**config.mk**
```make
export PLATFORM = asap7
export DESIGN_NAME = aes_key_sched
export DESIGN_NICKNAME = d
export VERILOG_FILES = /design/src/rtl/aes_key_sched.sv
export SDC_FILE = /design/constraint.sdc
export NUM_CORES = 2
export LEC_CHECK = 0
export BUFFER_PORTS_ARGS = -buffer_cell BUFx2_ASAP7_75t_R
export CORE_UTILIZATION = 39
export CORNER = TC
export DETAILED_ROUTE_END_ITERATION = 8
export HOLD_SLACK_MARGIN = 3.0
export SETUP_SLACK_MARGIN = 40.0
export SLEW_MARGIN = 25
export SYNTH_ARGS = -nofsm -noshare
export SYNTH_HDL_FRONTEND = slang
export SYNTH_SLANG_ARGS = --single-unit
```
**constraint.sdc**
```tcl
# times in ps, capacitances in fF
create_clock -name clk_i -period 665 [get_ports clk_i]
set_input_delay 66.5 -clock clk_i [delete_from_list [all_inputs] [get_ports clk_i]]
set_output_delay 66.5 -clock clk_i [all_outputs]
set_load 3 [all_outputs]
```
**src/rtl/aes_key_sched.sv**
```systemverilog
// AES key expansion for 128/192/256-bit keys with forward/reverse round-key readout.
// Define AES_KS_CACHE_EN to skip re-expansion when the same key is restarted in READY.
module aes_ks_sbox (
  input  logic [7:0] a_i,
  output logic [7:0] s_o
);
  localparam logic [2047:0] SBOX = {
    128'h637c777bf26b6fc53001672bfed7ab76, 128'hca82c97dfa5947f0add4a2af9ca472c0,
    128'hb7fd9326363ff7cc34a5e5f171d83115, 128'h04c723c31896059a071280e2eb27b275,
    128'h09832c1a1b6e5aa0523bd6b329e32f84, 128'h53d100ed20fcb15b6acbbe394a4c58cf,
    128'hd0efaafb434d338545f9027f503c9fa8, 128'h51a3408f929d38f5bcb6da2110fff3d2,
    128'hcd0c13ec5f974417c4a77e3d645d1973, 128'h60814fdc222a908846eeb814de5e0bdb,
    128'he0323a0a4906245cc2d3ac629195e479, 128'he7c8376d8dd54ea96c56f4ea657aae08,
    128'hba78252e1ca6b4c6e8dd741f4bbd8b8a, 128'h703eb5664803f60e613557b986c11d9e,
    128'he1f8981169d98e949b1e87e9ce5528df, 128'h8ca1890dbfe6426841992d0fb054bb16};
  // Entry 0 sits in the top byte, so byte a lives at bit offset 8*(255-a).
  assign s_o = SBOX[{~a_i, 3'b000} +: 8];
endmodule

module aes_key_sched #(
  parameter int KEY_SIZE = 256
) (
  input  logic                clk_i,
  input  logic                rst_i,
  input  logic                start_i,
  input  logic [KEY_SIZE-1:0] key_i,
  input  logic                dir_i,
  input  logic                rk_req_i,
  output logic                busy_o,
  output logic                done_o,
  output logic                ready_o,
  output logic [127:0]        rk_o,
  output logic                rk_valid_o,
  output logic                rk_last_o,
  output logic [1:0]          state_o
);
  localparam int NK = KEY_SIZE / 32;
  localparam int NR = NK + 6;
  localparam int NW = 4 * (NR + 1);

  typedef enum logic [1:0] {IDLE = 2'd0, EXPAND = 2'd1, READY = 2'd2} state_e;

  state_e       state_q;
  logic [31:0]  win_q [NK];
  logic [31:0]  tbl_q [NW];
  logic [5:0]   widx_q;
  logic [2:0]   kmod_q;
  logic [3:0]   rcon_idx_q, rd_ptr_q;
  logic         rdir_q, busy_q, done_q, ready_q, rk_valid_q, rk_last_q, hit_pend_q;
  logic [127:0] rk_q;

  logic [31:0]  prev_w, sub_in, sub_out, mix_w, new_w;
  logic [7:0]   rcon;
  logic         cache_hit, start_exp, rd_dir;
  logic [3:0]   rd_rnd;
  logic [5:0]   rd_base;
  logic [127:0] rk_rd;

  always_comb begin
    rcon = 8'h00;
    case (rcon_idx_q)
      4'd0: rcon = 8'h01;
      4'd1: rcon = 8'h02;
      4'd2: rcon = 8'h04;
      4'd3: rcon = 8'h08;
      4'd4: rcon = 8'h10;
      4'd5: rcon = 8'h20;
      4'd6: rcon = 8'h40;
      4'd7: rcon = 8'h80;
      4'd8: rcon = 8'h1b;
      4'd9: rcon = 8'h36;
      default: rcon = 8'h00;
    endcase
  end

  for (genvar b = 0; b < 4; b++) begin : g_sbox
    aes_ks_sbox u_sbox (.a_i(sub_in[8*b +: 8]), .s_o(sub_out[8*b +: 8]));
  end

  // win_q holds w[i-Nk]..w[i-1]; kmod_q tracks i mod Nk for the word being produced.
  always_comb begin
    prev_w = win_q[NK-1];
    sub_in = (kmod_q == 3'd0) ? {prev_w[23:0], prev_w[31:24]} : prev_w;
    if (kmod_q == 3'd0)                 mix_w = sub_out ^ {rcon, 24'h000000};
    else if (NK > 6 && kmod_q == 3'd4)  mix_w = sub_out;
    else                                mix_w = prev_w;
    new_w = win_q[0] ^ mix_w;
  end

  // Readout handshake: each edge in READY with rk_req_i=1 (and no start) presents one
  // round key with rk_valid_o=1; direction is latched on the first key of a sequence.
  always_comb begin
    rd_dir  = (rd_ptr_q == 4'd0) ? dir_i : rdir_q;
    rd_rnd  = rd_dir ? (4'(NR) - rd_ptr_q) : rd_ptr_q;
    rd_base = {rd_rnd, 2'b00};
    rk_rd   = {tbl_q[rd_base], tbl_q[rd_base + 6'd1], tbl_q[rd_base + 6'd2], tbl_q[rd_base + 6'd3]};
  end

`ifdef AES_KS_CACHE_EN
  logic [KEY_SIZE-1:0] key_c_q;
  assign cache_hit = (state_q == READY) && (key_i == key_c_q);
`else
  assign cache_hit = 1'b0;
`endif
  assign start_exp = start_i && !cache_hit;

  always_ff @(posedge clk_i) begin
    if (start_exp) begin
      for (int j = 0; j < NK; j++) begin
        win_q[j] <= key_i[KEY_SIZE-1-32*j -: 32];
        tbl_q[j] <= key_i[KEY_SIZE-1-32*j -: 32];
      end
`ifdef AES_KS_CACHE_EN
      key_c_q <= key_i;
`endif
    end else if (state_q == EXPAND) begin
      for (int j = 0; j < NK - 1; j++) win_q[j] <= win_q[j+1];
      win_q[NK-1]    <= new_w;
      tbl_q[widx_q]  <= new_w;
    end
  end

  always_ff @(posedge clk_i or posedge rst_i) begin
    if (rst_i) begin
      state_q    <= IDLE;
      widx_q     <= 6'd0;
      kmod_q     <= 3'd0;
      rcon_idx_q <= 4'd0;
      rd_ptr_q   <= 4'd0;
      rdir_q     <= 1'b0;
      busy_q     <= 1'b0;
      done_q     <= 1'b0;
      ready_q    <= 1'b0;
      rk_valid_q <= 1'b0;
      rk_last_q  <= 1'b0;
      hit_pend_q <= 1'b0;
      rk_q       <= 128'd0;
    end else begin
      done_q     <= 1'b0;
      hit_pend_q <= 1'b0;
      if (start_i) begin
        rk_valid_q <= 1'b0;
        rk_last_q  <= 1'b0;
        rd_ptr_q   <= 4'd0;
        if (cache_hit) begin
          hit_pend_q <= 1'b1;
        end else begin
          state_q    <= EXPAND;
          busy_q     <= 1'b1;
          ready_q    <= 1'b0;
          widx_q     <= 6'(NK);
          kmod_q     <= 3'd0;
          rcon_idx_q <= 4'd0;
        end
      end else begin
        if (hit_pend_q) done_q <= 1'b1;
        case (state_q)
          EXPAND: begin
            widx_q <= widx_q + 6'd1;
            kmod_q <= (kmod_q == 3'(NK-1)) ? 3'd0 : kmod_q + 3'd1;
            if (kmod_q == 3'd0) rcon_idx_q <= rcon_idx_q + 4'd1;
            if (widx_q == 6'(NW-1)) begin
              state_q <= READY;
              busy_q  <= 1'b0;
              done_q  <= 1'b1;
              ready_q <= 1'b1;
            end
          end
          READY: begin
            if (rk_req_i) begin
              rk_q       <= rk_rd;
              rk_valid_q <= 1'b1;
              rk_last_q  <= (rd_ptr_q == 4'(NR));
              rdir_q     <= rd_dir;
              rd_ptr_q   <= (rd_ptr_q == 4'(NR)) ? 4'd0 : rd_ptr_q + 4'd1;
            end else begin
              rk_valid_q <= 1'b0;
              rk_last_q  <= 1'b0;
            end
          end
          default: ;
        endcase
      end
    end
  end

  assign busy_o     = busy_q;
  assign done_o     = done_q;
  assign ready_o    = ready_q;
  assign rk_o       = rk_q;
  assign rk_valid_o = rk_valid_q;
  assign rk_last_o  = rk_last_q;
  assign state_o    = state_q;
endmodule

```
==> summary.txt <==
Outcome
  • Status: complete, but fails checks
  • Failing checks: max-slew violations

Power and ir drop
  • Pwr dens: 7250 mW/mm^2
  • Worst-case vdd ir drop: between 3 and 4 mV
  • Pleak: 2030 nW

Route
  • Antenna Nets Post-Route: 0
  • M2 Routed Length: approximately 25000 um
  • Routed WL per cell: 3.98 um
  • Via density: 9.15
  • Routed vias: about 160k
  • Remaining DRCs: 0
  • DRT iter0 DRCs: around 5000
  • Routed wire length: just over 70000 um
  • M3 wire length: around 33000 um
  • Routed M4 length: approximately 11000 um
  • Pre-antenna DRT Iters: 5

Final layout
  • Fillers: 24750
  • Nets: 17365
  • Ant. Diodes: 0
  • Layout cell share with drive strength beyond 1: slightly above 40%
  • Area Overhead vs Synth: 8.79%
  • Final Non-Filler Cells: ~18000

Clock tree
  • CTS clk-pin slew, worst paths: between 15 and 20 ps
  • TritonCTS Buffers: 144
  • # H-tree levels: 4
  • CTS tree: done
  • Clock buffer depth: 4
  • Clock Latency Late Sink: between 100 and 150 ps
  • CTS root buf: BUFx16f
  • Clock Sinks: approximately 2500

Yosys
  • Area contributors post-synth: DFFHQNx1 34%, OA21x2 9.3%, NAND2x1 8.6%
  • Avg Cell Area, Syn: roughly 0.12 um^2
  • Count leader, synth: DFFHQNx1
  • Post-Syn Instances: 16378
  • Distinct cells, synth: 47
  • Most used DFF post-synth: DFFHQNx1
  • Area leader, netlist: DFFHQNx1
  • Post-synthesis cell area: 0.00200 mm^2
  • Post-synth top cells: 2304 x DFFHQNx1, 1957 x NAND2x1, 1831 x OA21x2
  • Ys Warns: 1
  • Seq cells post-synth: about 2500
  • Yosys top cell area share: between 30% and 40%
  • Async set or reset register ratio after synthesis: around 6.2%
  • Sequential area share after synthesis: between 30% and 40%

Timing
  • Period Utilization, post-route: a little over nine tenths
  • Min cycle time layout: roughly 650 ps
  • Fmax: between 1500 and 2000 MHz
  • Max_slew headroom: -3.14%
  • Final Hold Vio Count: 0
  • Setup tns final: 0 ps
  • RSZ-0062 raised after global routing: true
  • Slew Viols, Final: 19
  • Clock Skew: between 15 and 20 ps
  • Worst slew pin tran: around 330 ps
  • Final setup viols: 0

Place
  • Placed cells: 16682
  • Number of buffers added on ports: 395
  • Routability-driven placement congestion ratio: between 0.6 and 0.7
  • Post-DP HPWL: between 40000 and 50000 um

Critical path
  • CP Data Required Time: 769 ps
  • Nature of the critical path endpoint: flip-flop
  • CP cell instances: BUFx3 -> AND4x1 -> AO21x1 -> BUFx6f -> BUFx3 -> OR3x1 -> OA211x2 -> OR4x1 -> OA211x2 -> AO21x1 -> OA22x2 -> XNOR2x2 -> BUFx6f -> AOI21x1
  • Slowest-stage cell, CP: DFFASRHQNx1
  • Critical path arrival: between 700 and 800 ps
  • Largest stage delay, worst path: a little under 80 ps
  • Crit Path Max Fanout: 33
  • CP Class: flip-flop to flip-flop
  • Startpoint Class: flip-flop

Flow run
  • Max Cap Viol: 0

Floorplan
  • Die area: roughly 0.0054 mm^2
  • Rows: 264
  • Total core area: just over 0.005 mm^2
  • Die W: ~74 um
  • DIE HEIGHT: roughly 74 um
  • I/O Pins: between 300 and 400
  • Starting Density: a little under 40%

Global routing
  • First-pass GRT wire length: just under 100000 um
  • Aggregate global-route resource usage: 15.0%
  • Largest net degree at the start of global routing: about 170
  • Vias in the first global route: roughly 130k
  • Global route overflow: 0

Worst hold path
  • Hold crit path type: input port to flip-flop
-- layout make-up --
type / count / area (um^2) / area share (%)
multi-input cells: 11082 / 1100 / 50.4
flip-flops and latches: 2455 / 729 / 33.5
repair buffers: 2128 / 194 / 8.92
clock buffers: 229 / 73.5 / 3.38
inverters: 1142 / 50.1 / 2.30
well taps: 794 / 23.2 / 1.06
tie cells: 151 / 6.60 / 0.304
clock inverters: 20 / 3.06 / 0.141
-- worst paths after layout --
path / from / endpoint / slack [ps] / cells after the start
setup / recovery: kmod_q[1]$_DFFE_PP0P_ / tbl_q[60][22]$_DFFE_PP_ / 13 / 14
hold / removal: key_i[189] / tbl_q[2][29]$_DFFE_PP_ / 28 / 6
setup reg to reg: kmod_q[1]$_DFFE_PP0P_ / tbl_q[60][22]$_DFFE_PP_ / 13 / 14
hold reg to reg: rk_o[9]$_DFFE_PP0P_ / rk_o[9]$_DFFE_PP0P_ / 57 / 1
max in group asynchronous: rst_i / rk_o[8]$_DFFE_PP0P_ / 532 / 7
min in group asynchronous: rst_i / widx_q[3]$_DFFE_PP0P_ / 31 / 6
-- routing by layer --
metal | track usage (%) | part of all wire (%) | vias to the layer above
M4 | 6.64 | 16 | 1287
M6 | 0 | 0.032 | 2
M2 | 34.8 | 35 | 92042
M3 | 28.8 | 46 | 13982
M1 | - | - | 57379
M7 | 0 | 0.0042 | -
M5 | 3.23 | 3.5 | 40
-- metrics by stage --
step                      setup slack (ps)  instance area [um^2]  utilization (%)  hold slack, ps  power, mW
after detailed placement              31.4                  2010             39.4            58.1       11.3
after global placement                28.5                  2010             39.3            58.0       11.3
after global routing                  20.6                  2180             42.7            17.4       16.0
after CTS                             35.8                  2160             42.3            3.03       15.5
after floorplan                        136                  2010                -            56.0       9.86
final                                 13.2                  2180             42.7            28.1       15.8
-- flip-flops by register name (all words and copies together) (netlist names) --
name	count
tbl_q	2048
done_o	1
rcon_idx_q	4
rdir_q	1
kmod_q	3
rd_ptr_q	4
state_o	1
win_q	256
rk_valid_o	1
widx_q	6
rk_last_o	1
ready_o	1
rk_o	128
-- power breakdown --
part | total (mW) | internal [mW] | switching [mW]
Combinational | 6.60 | 2.76 | 3.83
Sequential | 5.06 | 4.79 | 0.266
Clock | 4.11 | 2.46 | 1.66
Total | 15.8 | 10.0 | 5.75
-- cells in the final DEF (no fill, tap or decap), drive strengths merged, types with 8 or more instances in the layout --
cell type	Yosys	routed
AO221	170	170
OR3	711	711
OAI22	14	14
OA222	8	8
NAND2	1957	1957
NOR2	426	426
AOI21	359	359
OA21	1831	1831
AND2	1096	1096
OR2	153	153
AO222	9	9
AO32	82	82
AOI22	21	21
AO211	12	12
AO22	35	35
TIEHI	1	151
AO21	1807	1809
AOI221	30	30
DFFHQN	2304	2304
AND5	14	14
AND3	409	409
OAI21	324	324
MAJ	8	8
OR4	53	53
AND4	96	96
INV	1142	1157
XNOR2	46	46
OA211	1293	1293
OA22	12	12
AO31	14	14
XOR2	8	8
DFFASRHQN	151	151
OA31	27	27
BUF	1700	2357
AOI211	24	24
-- kinds of logic (layout without fill, tap and decap cells) --
logic type / after synthesis / count (layout) / synth area share, %
compound gates: 6085 / 6087 / 32.5
xor+xnor: 54 / 54 / 0.434
fa+ha+maj: 8 / 8 / 0.0525
buf+inv: 2842 / 3519 / 8.83
flops: 2455 / 2455 / 36.5
other cells: 1 / 151 / 0.00219
simple gates: 4933 / 4933 / 21.8
-- repair_timing --
action,in CTS,in global routing
resized for setup,13,77
hold buffers,971,0
hold endpoints to repair,540,0
pin swaps,2,43
endpoints found under the setup margin,398,1047
cloned,1,9
setup buffers,14,46
-- critical path: cells and delay by family (launching register included) --
| family | cells | cell delay [ps] |
|---|---|---|
| XOR/XNOR | 1 | 51 |
| AND/OR/NAND/NOR | 3 | 105 |
| buffers and inverters | 4 | 146 |
| AO/OA/AOI/OAI | 6 | 183 |
| flip-flops | 1 | 78 |
(Power assumes the default switching activity.)
